==> src/rtl/pipe_pkg.sv <==
// pipe_pkg: shared constants for the elastic inter-stage pipeline register.
//   - default control width and the bit position of each EX/MEM control field
//   - default data-word count and width for a stage
//   - entry-state encoding and an occupancy decode helper
package pipe_pkg;

  localparam int CTRL_W_DEF = 8;
  localparam int DATA_W_DEF = 16;
  localparam int NDATA_DEF  = 3;

  // EX/MEM control-vector layout (MSB first)
  localparam int CB_REG_WRITE = 7;
  localparam int CB_ALU_SRC   = 6;
  localparam int CB_ALU_OP_HI = 5;
  localparam int CB_ALU_OP_LO = 3;
  localparam int CB_MEM_WRITE = 2;
  localparam int CB_MEM_READ  = 1;
  localparam int CB_REG_STORE = 0;

  typedef enum logic [1:0] {
    ST_EMPTY = 2'd0,
    ST_FULL1 = 2'd1,
    ST_FULL2 = 2'd2
  } state_e;

  function automatic logic [1:0] occ_of(state_e s);
    case (s)
      ST_FULL1: occ_of = 2'd1;
      ST_FULL2: occ_of = 2'd2;
      default:  occ_of = 2'd0;
    endcase
  endfunction

endpackage

==> src/rtl/pipe_slot.sv <==
// pipe_slot: one ctrl+data holding register.
//   clk    - clock, updates on posedge
//   rst    - synchronous active-high reset, zeroes the entry
//   clr    - synchronous clear (flush), zeroes the entry
//   load   - capture ctrl_d/data_d
//   ctrl_d, data_d - next payload
//   ctrl_q, data_q - held payload
// Priority: rst > clr > load > hold.
module pipe_slot #(
  parameter int CTRL_W = 8,
  parameter int DW     = 48
) (
  input  logic              clk,
  input  logic              rst,
  input  logic              clr,
  input  logic              load,
  input  logic [CTRL_W-1:0] ctrl_d,
  input  logic [DW-1:0]     data_d,
  output logic [CTRL_W-1:0] ctrl_q,
  output logic [DW-1:0]     data_q
);

  always_ff @(posedge clk) begin
    if (rst || clr) begin
      ctrl_q <= '0;
      data_q <= '0;
    end else if (load) begin
      ctrl_q <= ctrl_d;
      data_q <= data_d;
    end
  end

endmodule

==> src/rtl/pipe_stage_elastic.sv <==
// pipe_stage_elastic: valid/ready pipeline register carrying one control
// vector plus NDATA data words between two stages.
//   CLK, Reset       - clock and synchronous active-high reset
//   flush            - kill every held entry at this edge (zeroed bubbles)
//   in_valid/in_ready, in_ctrl, in_data    - upstream handshake + payload
//   out_valid/out_ready, out_ctrl, out_data - downstream handshake + payload
//   occupancy        - number of held entries (0..2)
// SKID=1 adds a second (skid) entry so in_ready is a pure function of the
// state register and never depends on out_ready. SKID=0 is a single entry
// whose in_ready passes out_ready through combinationally.
module pipe_stage_elastic
  import pipe_pkg::*;
#(
  parameter int CTRL_W = CTRL_W_DEF,
  parameter int DATA_W = DATA_W_DEF,
  parameter int NDATA  = NDATA_DEF,
  parameter int SKID   = 1
) (
  input  logic                    CLK,
  input  logic                    Reset,
  input  logic                    flush,
  input  logic                    in_valid,
  output logic                    in_ready,
  input  logic [CTRL_W-1:0]       in_ctrl,
  input  logic [NDATA*DATA_W-1:0] in_data,
  output logic                    out_valid,
  input  logic                    out_ready,
  output logic [CTRL_W-1:0]       out_ctrl,
  output logic [NDATA*DATA_W-1:0] out_data,
  output logic [1:0]              occupancy
);

  localparam int DW = NDATA * DATA_W;

  state_e state, state_nx;
  logic   accept, drain;
  logic   main_load, main_from_skid, skid_load;

  logic [CTRL_W-1:0] main_ctrl, skid_ctrl, main_ctrl_d;
  logic [DW-1:0]     main_data, skid_data, main_data_d;

  assign out_valid = (state != ST_EMPTY);
  assign in_ready  = (SKID != 0) ? (state != ST_FULL2) : (!out_valid || out_ready);
  assign accept    = in_valid && in_ready;
  assign drain     = out_valid && out_ready;
  assign occupancy = occ_of(state);

  always_ff @(posedge CLK) begin
    if (Reset || flush) state <= ST_EMPTY;
    else                state <= state_nx;
  end

  always_comb begin
    state_nx       = state;
    main_load      = 1'b0;
    main_from_skid = 1'b0;
    skid_load      = 1'b0;
    case (state)
      ST_EMPTY: begin
        if (accept) begin
          main_load = 1'b1;
          state_nx  = ST_FULL1;
        end
      end
      ST_FULL1: begin
        if (accept && drain) begin
          main_load = 1'b1;
        end else if (accept && SKID != 0) begin
          // main is stalled: park the new entry behind it
          skid_load = 1'b1;
          state_nx  = ST_FULL2;
        end else if (drain) begin
          state_nx  = ST_EMPTY;
        end
      end
      ST_FULL2: begin
        // in_ready is low here, so only a drain can happen
        if (drain) begin
          main_load      = 1'b1;
          main_from_skid = 1'b1;
          state_nx       = ST_FULL1;
        end
      end
      default: state_nx = ST_EMPTY;
    endcase
  end

  assign main_ctrl_d = main_from_skid ? skid_ctrl : in_ctrl;
  assign main_data_d = main_from_skid ? skid_data : in_data;

  pipe_slot #(.CTRL_W(CTRL_W), .DW(DW)) u_main (
    .clk    (CLK),
    .rst    (Reset),
    .clr    (flush),
    .load   (main_load),
    .ctrl_d (main_ctrl_d),
    .data_d (main_data_d),
    .ctrl_q (main_ctrl),
    .data_q (main_data)
  );

  generate
    if (SKID != 0) begin : g_skid
      pipe_slot #(.CTRL_W(CTRL_W), .DW(DW)) u_skid (
        .clk    (CLK),
        .rst    (Reset),
        .clr    (flush),
        .load   (skid_load),
        .ctrl_d (in_ctrl),
        .data_d (in_data),
        .ctrl_q (skid_ctrl),
        .data_q (skid_data)
      );
    end else begin : g_noskid
      assign skid_ctrl = '0;
      assign skid_data = '0;
    end
  endgenerate

  // bubbles carry no control bits, so no write enable leaks downstream
  assign out_ctrl = out_valid ? main_ctrl : '0;
  assign out_data = main_data;

endmodule

==> config.mk <==
export PLATFORM = ihp-sg13g2
export DESIGN_NAME = pipe_stage_elastic
export DESIGN_NICKNAME = d
export VERILOG_FILES = /design/src/rtl/pipe_pkg.sv /design/src/rtl/pipe_slot.sv /design/src/rtl/pipe_stage_elastic.sv
export SDC_FILE = /design/constraint.sdc
export NUM_CORES = 1
export LEC_CHECK = 0
export BUFFER_PORTS_ARGS = -buffer_cell sg13g2_buf_2
export CORE_UTILIZATION = 61
export DETAILED_ROUTE_END_ITERATION = 10
export GPL_TIMING_DRIVEN = 1
export PLACE_DENSITY_LB_ADDON = 0.25
export SYNTH_ARGS = -nofsm -noshare
export SYNTH_HDL_FRONTEND = slang
export SYNTH_HIERARCHICAL = 1
export SYNTH_SLANG_ARGS = --single-unit
==> constraint.sdc <==
create_clock -name CLK -period 2.7 [get_ports CLK]
set_clock_uncertainty 0.15 [all_clocks]
set_input_delay 0.81 -clock CLK [delete_from_list [all_inputs] [get_ports CLK]]
set_output_delay 0.81 -clock CLK [all_outputs]
set_load 0.01 [all_outputs]
# ---- Yosys cells after proc, flatten, opt, wreduce, memory -nomap -nowiden
# Cells that the tools add are included.
dict set report totals {
  wordCells 36
  out_inout_bits 60
  in_bits 61
  register_bits 114
}
dict set report op_classes {
  n_eq_ne 7
  muxes 17
  n_reduce_logical 7
}
# cell count
set op_table {}
lappend op_table {{48-bit two-way mux} 1}
lappend op_table {{8-bit two-way mux} 2}
lappend op_table {{2-bit two-way mux} 5}
lappend op_table {{2-bit inequality test (second input constant)} 4}
lappend op_table {{1-bit two-way mux} 6}
lappend op_table {{2-bit one-hot mux with 3 select lines} 1}
lappend op_table {{2-bit one-hot mux with 2 select lines} 1}
lappend op_table {{4-bit AND reduction} 1}
lappend op_table {{1-bit logical AND} 3}
lappend op_table {{3-bit inequality test (second input constant)} 1}
lappend op_table {{1-bit one-hot mux with 3 select lines} 1}
lappend op_table {{2-bit by 1-bit == test with 1-bit output (second input constant)} 1}
lappend op_table {{2-bit == test (second input constant)} 1}
lappend op_table {{2-bit zero test} 1}
lappend op_table {{2-bit nonzero test} 1}
lappend op_table {{1-bit logical OR} 1}

# ---- Logic depth before layout (Yosys ltp)
# Gate-level depths: netlist (run 1).
dict set report logic_depth {
  depth_word 6
  mapped_depth 9
}

# ---- By module
# The synthesis (run 1) kept the hierarchy.
# mod area_per_inst_um2 seq_area_each_um2 cells_each n_inst
set by_module_without_submodules {}
lappend by_module_without_submodules {pipe_slot 4732.0 2743.4 244 2}
lappend by_module_without_submodules {pipe_stage_elastic 1451.5 98.0 91 1}

# ---- Worst setup path after synthesis (run 1)
# Ideal clock, no wire load.
dict set report synth_timing {
  path_kind {input -> register}
  start {in out_ready}
  end {reg u_main.ctrl_q[1]}
  cell_stages 8
  path_slack_ns 0.890
  required_time_ns 2.429
  arrival_ns 1.540
  n_path_buf 4
  path_cell_list {nand2_2 buf_4 buf_8 nand2_1 buf_8 buf_2 nand2b_1 a21oi_2}
}
dict set report synth_between {
  elab_chain_cells 4
}
# element line
set synth_rtl {}
lappend synth_rtl {{from (decl)} pipe_stage_elastic.sv:27} ;# input logic out_ready,
lappend synth_rtl {{1-bit logical AND *} pipe_stage_elastic.sv:45} ;# assign drain = out_valid && out_ready;
lappend synth_rtl {{1-bit logical AND} pipe_stage_elastic.sv:66} ;# if (accept && drain) begin
lappend synth_rtl {{1-bit two-way mux} pipe_stage_elastic.sv:66}
lappend synth_rtl {{1-bit one-hot mux with 3 select lines *} pipe_stage_elastic.sv:58} ;# case (state)
lappend synth_rtl {{net main_load} pipe_stage_elastic.sv:37} ;# logic main_load, main_from_skid, skid_load;
lappend synth_rtl {{to (signal assigned)} pipe_slot.sv:28} ;# ctrl_q <= ctrl_d;
lappend synth_rtl {{to (decl)} pipe_slot.sv:19} ;# output logic [CTRL_W-1:0] ctrl_q,
# The timed path passes the listed nets; every way through them passes the cells marked *.
# A chain may end at the register's enable or synchronous reset.

# ---- Worst setup path after layout (run 1)
dict set report layout_timing {
  start {reg state[1]}
  end {out out_ctrl[4]}
}
dict set report layout_between {
  elab_chain_cells 2
}
# element line
set layout_rtl {}
lappend layout_rtl {{from (decl)} pipe_stage_elastic.sv:35} ;# state_e state, state_nx;
lappend layout_rtl {{from (signal assigned)} pipe_stage_elastic.sv:50} ;# else state <= state_nx;
lappend layout_rtl {{2-bit nonzero test} pipe_stage_elastic.sv:42} ;# assign out_valid = (state != ST_EMPTY);
lappend layout_rtl {{8-bit two-way mux} pipe_stage_elastic.sv:121} ;# assign out_ctrl = out_valid ? main_ctrl : '0;
lappend layout_rtl {{to (decl)} pipe_stage_elastic.sv:28} ;# output logic [CTRL_W-1:0] out_ctrl,
# Every way passes these cells.

==> results_dict.tcl, run 1 <==
set metrics [dict create \
    final-seq-area_sq_um 5580 \
    dp_hpwl_mm 15.2 \
    drt-total-wl_mm 19.7 \
    route.top_layer_used "Metal5" \
    report.final.hold_viol_count 0 \
    cp-end-kind "primary output" \
    timing.setup.critical_path_class "flop to primary output" \
    post_drt_wl_per_cell_um 22.0 \
    wl_metal4_um 325 \
    fin_crit_sh_pct 73.9 \
    netlist-cell-type-count 20 \
    share_comb_of_total_power_pct 5.8 \
    ys_top_cells_by_count "dfrbpq_1, nand2_1, nand2b_1, a21oi_2, mux2_1" \
    placementRows 35 \
    syn-cell-area_sq_um 10900 \
    power_switching_uw 670 \
    fp.dieArea_sq_um 28500 \
    vdd_ir_drop_max_mv 2.91 \
    drc 0 \
    detailedRoute.firstIterationViolations 200 \
    multiInputGateArea_sq_um 4530 \
    dr.pass1.iters 4 \
    max_freq_mhz 501 \
    area_growth_syn_to_layout_pct 23.5 \
    seqPwrFrac_pct 58.4 \
    cts_setup_buffers 0 \
    grt.overflow.total 0 \
    cts_root_buf "buf_4" \
    min-delay-path-class "flop to flop" \
    max_stage_delay_ns 0.21 \
    status "complete, but fails checks" \
    vias 4614 \
    cts_resized 0 \
    power_leakage_nw 343 \
    avgSynthCellArea_sq_um 18.9 \
    stdcell_count 897 \
    cp_cell_sequence "nor2_1 -> buf_1 -> nor2b_1 -> buf_2" \
    tns_ns 0 \
    io_buffer_count 120 \
    crit_path_top_delay_cell "dfrbpq_1" \
    worstPathMaxFanout 8 \
    nNetsFinal 946 \
    drive_above_1_share_pct 28.4 \
    worst_setup_hold_path_clk_slew_ns 0.03 \
    route.metal3.wl_mm 8.20 \
    synth_ff_type "dfrbpq_1" \
    clock_tree.buffer_depth 3 \
    post_cts_hold_buffer_count 0 \
    dpl_cell_area_sq_um 12500 \
    layout.cell_area.non_filler_sq_um 13500 \
    tritoncts_clock_tree "done" \
    grt_first_pass_wirelength_mm 31.4 \
    clockPowerShare_pct 35.8 \
    timing.critical_path.from_type "flop" \
    tapCellCount 0 \
    route.antenna.remaining_nets 0 \
    number_of_warning_messages_in_the_yosys_log 5 \
    grt_util_all_layers_pct 9.55 \
    initial_core_util_pct 61.8 \
    die_extent_in_y_um 169 \
    synthesis.instances 579 \
    numPlacedInstances 834 \
    number_of_global_route_vias_before_repair 4946 \
    post-synth-top-area-cell "dfrbpq_1" \
    post-synth-top-area-fraction_pct 51.2 \
    internal_power_mw 3.32 \
    finalWorstSetupSlack_ns 0.705 \
    violations "fanout limit" \
    setup_viol_count_final 0 \
    p_per_area_nw_per_um2 296 \
    critical_path_required_ns 1.74 \
    place_worst_setup_slack_ns 0.547 \
    worstSkewPairLatency_ns 0.41 \
    rsz0062_at_grt "no" \
    ys_ff_latch 114 \
    filler_cell_count 775 \
    io-pin-count 121 \
    maxSlewHeadroom_pct 87.6 \
    power_switching_share_pct 16.8 \
    fanout_violations 1 \
    antenna-diode-count 0 \
    seq_area_frac_synth_pct 51.2 \
    tritoncts_buffer_count 49 \
    number_of_antenna_violations_at_the_first_check_in_global_routing 0 \
    horizontal_die_dimension_um 169 \
    final_period_minus_worst_setup_slack_ns 1.99 \
    grt_max_degree 17 \
    routedLengthmetal2_mm 11.2 \
    routed_via_density 5.14 \
    post_synth_main_area_contributors "dfrbpq_1, a21oi_2, nand2b_1, mux2_1, nand2_1" \
    core_sq_um 17700 \
    timing.max_cap.violations 0 \
    tightest_slew_ns 0.311 \
    maxSlewViolCount 0 \
    critPathArrivalTime_ns 1.03 \
    clock_sink_count 114 \
    place.gp.congestion 0.504 \
    cts_max_level 5 \
]
## area by class of cell
class                           count  area share (%)
Clock buffer                       49            6.36
Multi-Input combinational cell    418            33.6
Clock inverter                     14           0.566
Sequential cell                   114            41.4
Timing Repair Buffer              186            11.8
Tie cell                          114            6.14
Inverter                            2          0.0808
## routing by layer
layer | vias to the layer above | global-route usage, %
Metal5 | - | 0
Metal4 | 2 | 0
Metal3 | 54 | 14.2
Metal2 | 2052 | 25.2
Metal1 | 2506 | -
## cells by family (layout without fill, tap and decap cells)
family / after synthesis / in the layout / share of synthesized area, %
AND/OR/NAND/NOR: 247 / 247 / 18.6
other: 3 / 114 / 0.199
multiplexers: 56 / 56 / 9.31
AO/OA/AOI/OAI: 115 / 115 / 13.6
buffers and inverters: 44 / 251 / 7.13
flip-flops: 114 / 114 / 51.2
## critical path: cells and delay by family (launching register included)
family	cells	cell delay (ns)
buf+inv	2	0.26
flops	1	0.21
simple gates	2	0.15
## flip-flops by register name, summed over array words and instances (netlist names)
register	count
u_main/ctrl_q	8
state	2
g_skid.u_skid/ctrl_q	8
g_skid.u_skid/data_q	48
u_main/data_q	48
## final timing paths
path	to	start	cells past startpoint	slack, ns
worst max register to register	u_main/data_q[38]	state[1]	8	1.02
worst min register to register	u_main/data_q[7]	u_main/data_q[7]	2	0.16
worst min-delay path	u_main/data_q[7]	u_main/data_q[7]	2	0.16
worst max-delay path	out_ctrl[4]	state[1]	4	0.71
## cell usage in the layout (no fill, tap or decap)
cell / count
buf_2: 123
nand2_1: 114
dfrbpq_1: 114
tiehi: 114
nand2b_1: 113
a21oi_2: 80
buf_1: 62
mux2_1: 56
a21oi_1: 34
buf_4: 33
buf_8: 17
inv_1: 16
nor2b_1: 11
nor2_1: 3
or2_1: 3
nor2b_2: 1
nand2_2: 1
a22oi_1: 1
nor3_1: 1
## power by group through the flow
stage / sequential, mW / clock [mW] / combinational, mW
4_1_cts: 2.33 / 1.44 / 0.228
6_report: 2.33 / 1.43 / 0.230
3_5_place_dp: 2.35 / 0 / 0.226
5_1_grt: 2.33 / 1.55 / 0.254
2_1_floorplan: 2.36 / 0 / 0.165
3_3_place_gp: 2.35 / 0 / 0.221
## metrics by stage
step / total power [mW] / hold WS [ns] / utilization (%)
4_1_cts: 4.00 / 0.157 / 76.3
6_report: 3.99 / 0.155 / 76.3
5_1_grt: 4.13 / 0.166 / 76.3
3_5_place_dp: 2.58 / 0.145 / 71.0
3_3_place_gp: 2.58 / 0.141 / 71.0
2_1_floorplan: 2.52 / 0.127 / -
No activity file was read; power rests on OpenSTA's default activity.
==> run 2, diff against run 1 <==
--- a/config.mk
+++ b/config.mk
@@ -6,7 +6,7 @@
 export NUM_CORES = 1
 export LEC_CHECK = 0
 export BUFFER_PORTS_ARGS = -buffer_cell sg13g2_buf_2
-export CORE_UTILIZATION = 61
+export CORE_UTILIZATION = 56
 export DETAILED_ROUTE_END_ITERATION = 10
 export GPL_TIMING_DRIVEN = 1
 export PLACE_DENSITY_LB_ADDON = 0.25
==> constraint.sdc (replaced) <==
create_clock -name CLK -period 2.01 [get_ports CLK]
set_clock_uncertainty 0.15 [all_clocks]
set_input_delay 0.603 -clock CLK [delete_from_list [all_inputs] [get_ports CLK]]
set_output_delay 0.603 -clock CLK [all_outputs]
set_load 0.01 [all_outputs]
==> run 2 against run 1 <==
  * The flow still finishes with violations (fanout limit)
  * First-iteration DRC count down 7.5%
  * Worst hold slack got worse by 0.0068 ns
  * Count of clock-buffer cells in the layout is the same
  * Register-to-register slack got worse by 0.53 ns
  * Wire length grew 3.0%
  * Sequential share of layout area fell by 2.1 points
  * Combinational power rose by 39%
  * Critical path depth is the same
  * Via count hardly changed
  * Die area is 7.0% higher
  * Largest power group is now clock
==> results_dict.tcl, run 2 (synthesized netlist as in run 1, its figures left out) <==
set metrics [dict create \
    cp_cell_sequence "nor2_1 -> buf_1 -> nor2b_1 -> buf_2" \
    post_cts_hold_buffer_count 0 \
    cts_root_buf "buf_8" \
    rsz0062_at_grt "no" \
    status "complete, but fails checks" \
    hold-path-cell-count 2 \
    stdcell_count 901 \
    setup_viol_count_final 0 \
    detailedRoute.firstIterationViolations 185 \
    cts_max_level 5 \
    worst-r2r-cell-count 8 \
    critical_path_required_ns 1.26 \
    grt.overflow.total 0 \
    cts_resized 0 \
    worst_setup_hold_path_clk_slew_ns 0.02 \
    worstSkewPairLatency_ns 0.36 \
    critical_path.reg2reg.startpoint "state[1]" \
    number_of_global_route_vias_before_repair 4994 \
    post_drt_wl_per_cell_um 22.6 \
    place.gp.congestion 0.512 \
    fanout_violations 1 \
    core_sq_um 18900 \
    io_buffer_count 120 \
    vdd_ir_drop_max_mv 6.39 \
    io-pin-count 121 \
    most_common_cell_after_layout_fill_and_taps_aside "buf_2" \
    tightest_slew_ns 0.273 \
    min-delay-path-class "flop to flop" \
    fp.dieArea_sq_um 30500 \
    rr_endpoint "u_main/data_q[31]" \
    crit_path_top_delay_cell "dfrbpq_1" \
    critPathArrivalTime_ns 1.05 \
    tns_ns 0 \
    holdCritStartpoint "u_main/data_q[6]" \
    numPlacedInstances 838 \
    clock_tree.buffer_depth 3 \
    tapCellCount 0 \
    die_extent_in_y_um 175 \
    nNetsFinal 950 \
    dr.pass1.iters 4 \
    max_stage_delay_ns 0.21 \
    critPathTopFamily "buffers and inverters" \
    area_growth_syn_to_layout_pct 30.2 \
    cp-end-kind "primary output" \
    dp_hpwl_mm 15.5 \
    layout.cell_area.non_filler_sq_um 14200 \
    p_per_area_nw_per_um2 475 \
    timing.critical_path.from_type "flop" \
    fin_crit_sh_pct 89.9 \
    grt_util_all_layers_pct 9.15 \
    drt-total-wl_mm 20.3 \
    tritoncts_clock_tree "done" \
    report.final.hold_viol_count 0 \
    maxSlewViolCount 0 \
    layout_top_registers "g_skid.u_skid/data_q x48, u_main/data_q x48" \
    route.antenna.remaining_nets 0 \
    drive_above_1_share_pct 30.0 \
    setup.reg_to_reg.worst_slack_ns 0.49 \
    timing.hold.worst_endpoint "u_main/data_q[6]" \
    violations "fanout limit" \
    timing.setup.critical_path_class "flop to primary output" \
    power_leakage_nw 402 \
    cts_setup_buffers 0 \
    path_buf_inv 2 \
    worstPathMaxFanout 8 \
    routed_via_density 5.12 \
    grt_first_pass_wirelength_mm 32.6 \
    clock_sink_count 114 \
    tritoncts_buffer_count 49 \
    dpl_cell_area_sq_um 12600 \
    initial_core_util_pct 57.6 \
    horizontal_die_dimension_um 175 \
    layout.cells.most_common_list "buf_2, nand2_1, dfrbpq_1, tiehi, nand2b_1" \
    number_of_antenna_violations_at_the_first_check_in_global_routing 0 \
    timing.max_cap.violations 0 \
    placementRows 36 \
    max_freq_mhz 553 \
    drc 0 \
    vias 4610 \
    antenna-diode-count 0 \
    grt_max_degree 17 \
    maxSlewHeadroom_pct 89.1 \
    final_period_minus_worst_setup_slack_ns 1.81 \
]
[run 2: changes by cell type in the layout (fill, tap and decap cells not counted), sizes merged]
cell	previous run	this run
buf	235	239
[run 2: layout make-up]
| type | instances | area (sq um) |
|---|---|---|
| Multi-Input combinational cell | 418 | 4530 |
| Timing Repair Buffer | 190 | 1670 |
| Tie cell | 114 | 827 |
| Clock inverter | 14 | 76.2 |
| Clock buffer | 49 | 1500 |
| Sequential cell | 114 | 5580 |
| Inverter | 2 | 10.9 |
| Fill cell | 827 | 4730 |
[run 2: worst min-delay path, stage by stage (launching register included)]
cell and delay (ns):
dfrbpq_1 0.17, nand2b_1 0.04, a21oi_1 0.05
[run 2: metrics by stage]
stage / setup WS, ns / hold slack [ns] / power (mW) / util (%)
floorplan: 0.407 / 0.127 / 3.39 / -
global placement: 0.262 / 0.141 / 3.47 / 66.7
detailed placement: 0.196 / 0.144 / 3.48 / 66.7
CTS: 0.162 / 0.151 / 6.77 / 75.0
global route: 0.0831 / 0.172 / 6.93 / 75.0
finish: 0.202 / 0.148 / 6.75 / 75.0
[run 2: how the worst max path moves through the flow]
stage,startpoint,to,slack [ns],cells after the start
floorplan,out_ready,u_main/ctrl_q[1],0.41,8
global placement,out_ready,u_main/data_q[42],0.26,9
detailed placement,out_ready,u_main/data_q[1],0.20,9
CTS,state[1],out_ctrl[3],0.16,4
global route,state[1],out_ctrl[3],0.08,4
finish,state[1],out_ctrl[3],0.20,4
[run 2: routing by layer]
layer,wire length [um],up-vias,global-route usage (%)
Metal1,-,2516,-
Metal4,169,0,0
Metal3,8420,24,13.8
Metal5,0,-,0
Metal2,11700,2070,24.0
[run 2: where the power goes]
part,internal [mW],total (mW),switching [mW]
registers,3.13,3.14,0.0141
clock network,2.37,3.29,0.916
logic,0.149,0.319,0.170
==> run 3, diff against run 2 <==
--- a/config.mk
+++ b/config.mk
@@ -5,6 +5,7 @@
 export SDC_FILE = /design/constraint.sdc
 export NUM_CORES = 1
 export LEC_CHECK = 0
+export ABC_AREA = 1
 export BUFFER_PORTS_ARGS = -buffer_cell sg13g2_buf_2
 export CORE_UTILIZATION = 56
 export DETAILED_ROUTE_END_ITERATION = 10
@@ -12,5 +13,4 @@
 export PLACE_DENSITY_LB_ADDON = 0.25
 export SYNTH_ARGS = -nofsm -noshare
 export SYNTH_HDL_FRONTEND = slang
-export SYNTH_HIERARCHICAL = 1
 export SYNTH_SLANG_ARGS = --single-unit
==> run 3 against run 2 <==
  * The run still ends with fanout limit unresolved
  * Sequential share of layout area down 1.4 points
  * Global-route usage rose by 0.94 points
  * Via count grew 24%
  * Combinational power up 19%
  * Count of clock-buffer cells in the layout stayed put
  * Clock power about the same
  * Critical path type unchanged
  * Highest routed layer unchanged
==> results_dict.tcl, run 3 <==
set metrics [dict create \
    max_stage_delay_ns 0.21 \
    clock_sink_count 114 \
    crit_path_cell_count 5 \
    worstSkewPairLatency_ns 0.36 \
    initial_core_util_pct 57.9 \
    placementRows 36 \
    synthMostInstantiatedCell "nand2_1" \
    critical_path_required_ns 1.26 \
    avgSynthCellArea_sq_um 13.5 \
    ys_top_cells_by_count "nand2_1, nor2_1, inv_1, dfrbpq_1, nand3_1" \
    critPathArrivalTime_ns 1.11 \
    nNetsFinal 1206 \
    vias 5736 \
    min-delay-path-class "flop to flop" \
    cp-end-kind "primary output" \
    io_buffer_count 120 \
    cts_setup_buffers 0 \
    rsz0062_at_grt "no" \
    fanout_violations 1 \
    maxSlewViolCount 0 \
    worst_setup_hold_path_clk_slew_ns 0.02 \
    dp_hpwl_mm 16.8 \
    power_leakage_nw 363 \
    number_of_antenna_violations_at_the_first_check_in_global_routing 0 \
    clock_tree.buffer_depth 3 \
    most_common_cell_after_layout_fill_and_taps_aside "nand2_1" \
    cts_root_buf "buf_8" \
    tightest_slew_ns 0.295 \
    tns_ns 0 \
    number_of_warning_messages_in_the_yosys_log 1 \
    dr.pass1.iters 4 \
    power_switching_share_pct 17.2 \
    critPathTopFamily "buffers and inverters" \
    area_growth_syn_to_layout_pct 33.3 \
    seq_area_frac_synth_pct 50.5 \
    syn-cell-area_sq_um 11100 \
    worst-r2r-cell-count 9 \
    fp.dieArea_sq_um 30800 \
    tritoncts_buffer_count 49 \
    number_of_global_route_vias_before_repair 5829 \
    p_per_area_nw_per_um2 465 \
    cp_cell_sequence "inv_1 -> nand2_1 -> inv_1 -> nor2_1 -> buf_2" \
    grt_first_pass_wirelength_mm 36.3 \
    path_buf_inv 3 \
    ys_ff_latch 114 \
    vdd_ir_drop_max_mv 6.12 \
    seqPwrFrac_pct 46.3 \
    maxSlewHeadroom_pct 88.2 \
    wl_metal4_um 530 \
    fin_crit_sh_pct 92.5 \
    tritoncts_clock_tree "done" \
    routed_via_density 4.96 \
    post_synth_main_area_contributors "dfrbpq_1, nand2_1, nor2_1, inv_1, nand3_1" \
    dpl_cell_area_sq_um 13100 \
    grt_max_degree 17 \
    grt_util_all_layers_pct 10.1 \
    netlist-cell-type-count 17 \
    status "complete, but fails checks" \
    layout_top_registers "g_skid.u_skid.data_q x48, u_main.data_q x48" \
    timing.max_cap.violations 0 \
    power_switching_mw 1.18 \
    internal_power_mw 5.68 \
    io-pin-count 121 \
    route.metal3.wl_mm 9.84 \
    post-synth-top-area-fraction_pct 50.5 \
    synthesis.instances 820 \
    power_mw 6.85 \
    drt-total-wl_mm 22.4 \
    synth_ff_type "dfrbpq_1" \
    drive_above_1_share_pct 17.0 \
    place.gp.congestion 0.523 \
    timing.critical_path.from_type "flop" \
    violations "fanout limit" \
    crit_path_top_delay_cell "dfrbpq_1" \
    setup_viol_count_final 0 \
    timing.setup.critical_path_class "flop to primary output" \
    max_freq_mhz 538 \
    worstPathMaxFanout 8 \
    post_drt_wl_per_cell_um 19.4 \
    layout.cell_area.non_filler_sq_um 14700 \
    grt.overflow.total 0 \
    routedLengthmetal2_mm 12.1 \
    post-synth-top-area-cell "dfrbpq_1" \
    hold-path-cell-count 2 \
    drc 0 \
    cts_max_level 5 \
    post_cts_hold_buffer_count 0 \
    horizontal_die_dimension_um 175 \
    crit_path_frequent_cell "inv_1" \
    tapCellCount 0 \
    cts_resized 0 \
    share_comb_of_total_power_pct 5.5 \
    core_sq_um 19100 \
    final_period_minus_worst_setup_slack_ns 1.86 \
    die_extent_in_y_um 175 \
    antenna-diode-count 0 \
    report.final.hold_viol_count 0 \
    detailedRoute.firstIterationViolations 241 \
    clockPowerShare_pct 48.2 \
    layout.cells.most_common_list "nand2_1, buf_2, inv_1" \
    route.antenna.remaining_nets 0 \
]
==> run 3: cell types whose count changed after synthesis, moves of 4 or more <==
cell,delta
buf_1,+11
nor2_1,+118
nor2_2,+4
buf_4,+15
a21oi_1,+24
buf_16,-8
nor2b_1,-11
nand2_1,+115
o21ai_1,+56
nand2b_1,-113
nand3_1,+59
inv_1,+115
a21oi_2,-80
mux2_1,-56
==> run 3: final timing paths <==
kind / from / to / slack (ns)
setup / recovery: state[1] / out_ctrl[2] / 0.15
hold / removal: g_skid.u_skid.data_q[17] / g_skid.u_skid.data_q[17] / 0.13
setup reg to reg: state[0] / g_skid.u_skid.data_q[14] / 0.54
hold reg to reg: g_skid.u_skid.data_q[17] / g_skid.u_skid.data_q[17] / 0.13
==> run 3: layout make-up <==
cell class | count | area (sq um)
flip-flops and latches | 114 | 5580
fillers | 894 | 4340
multi-input cells | 530 | 4190
repair buffers | 217 | 1900
clock buffers | 49 | 1500
tie cells | 114 | 827
inverters | 119 | 651
clock inverters | 14 | 76.2
==> run 3: kinds of logic after synthesis <==
family / count (synthesis) / synth area share, %
other: 1 / 0.0657
AO/OA/AOI/OAI: 114 / 9.36
flip-flops: 114 / 50.5
buffers and inverters: 175 / 11.5
AND/OR/NAND/NOR: 416 / 28.5
==> run 3: metrics by stage <==
stage	hold slack, ns	setup WS [ns]	std cells	util [%]
finish	0.134	0.151	1157	77.2
global route	0.146	0.0380	1157	77.2
CTS	0.136	0.111	1157	77.2
detailed placement	0.128	0.198	1094	68.9
global placement	0.124	0.311	1093	68.9
floorplan	0.115	0.584	933	-
==> run 3: tightest hold or removal path, delay by kind of cell, from the launching register on <==
kind                   cells  cell delay [ns]
DFF                        1             0.17
AOI/OAI and AO/OA          1             0.05
buffers and inverters      1             0.03
==> run 3: power groups by stage <==
stage          sequential [mW]  combinational (mW)  clock, mW
2_1_floorplan             3.20               0.219          0
3_3_place_gp              3.19               0.362          0
3_5_place_dp              3.20               0.367          0
4_1_cts                   3.17               0.375       3.32
5_1_grt                   3.18               0.432       3.44
6_report                  3.17               0.379       3.30
==> run 3: layer usage <==
| layer | GRT usage (%) | vias to the layer above | share of wire [%] |
|---|---|---|---|
| Metal5 | 0 | - | 0 |
| Metal3 | 15.8 | 115 | 44 |
| Metal4 | 0.0733 | 0 | 2.4 |
| Metal2 | 25.6 | 2478 | 54 |
| Metal1 | - | 3143 | - |
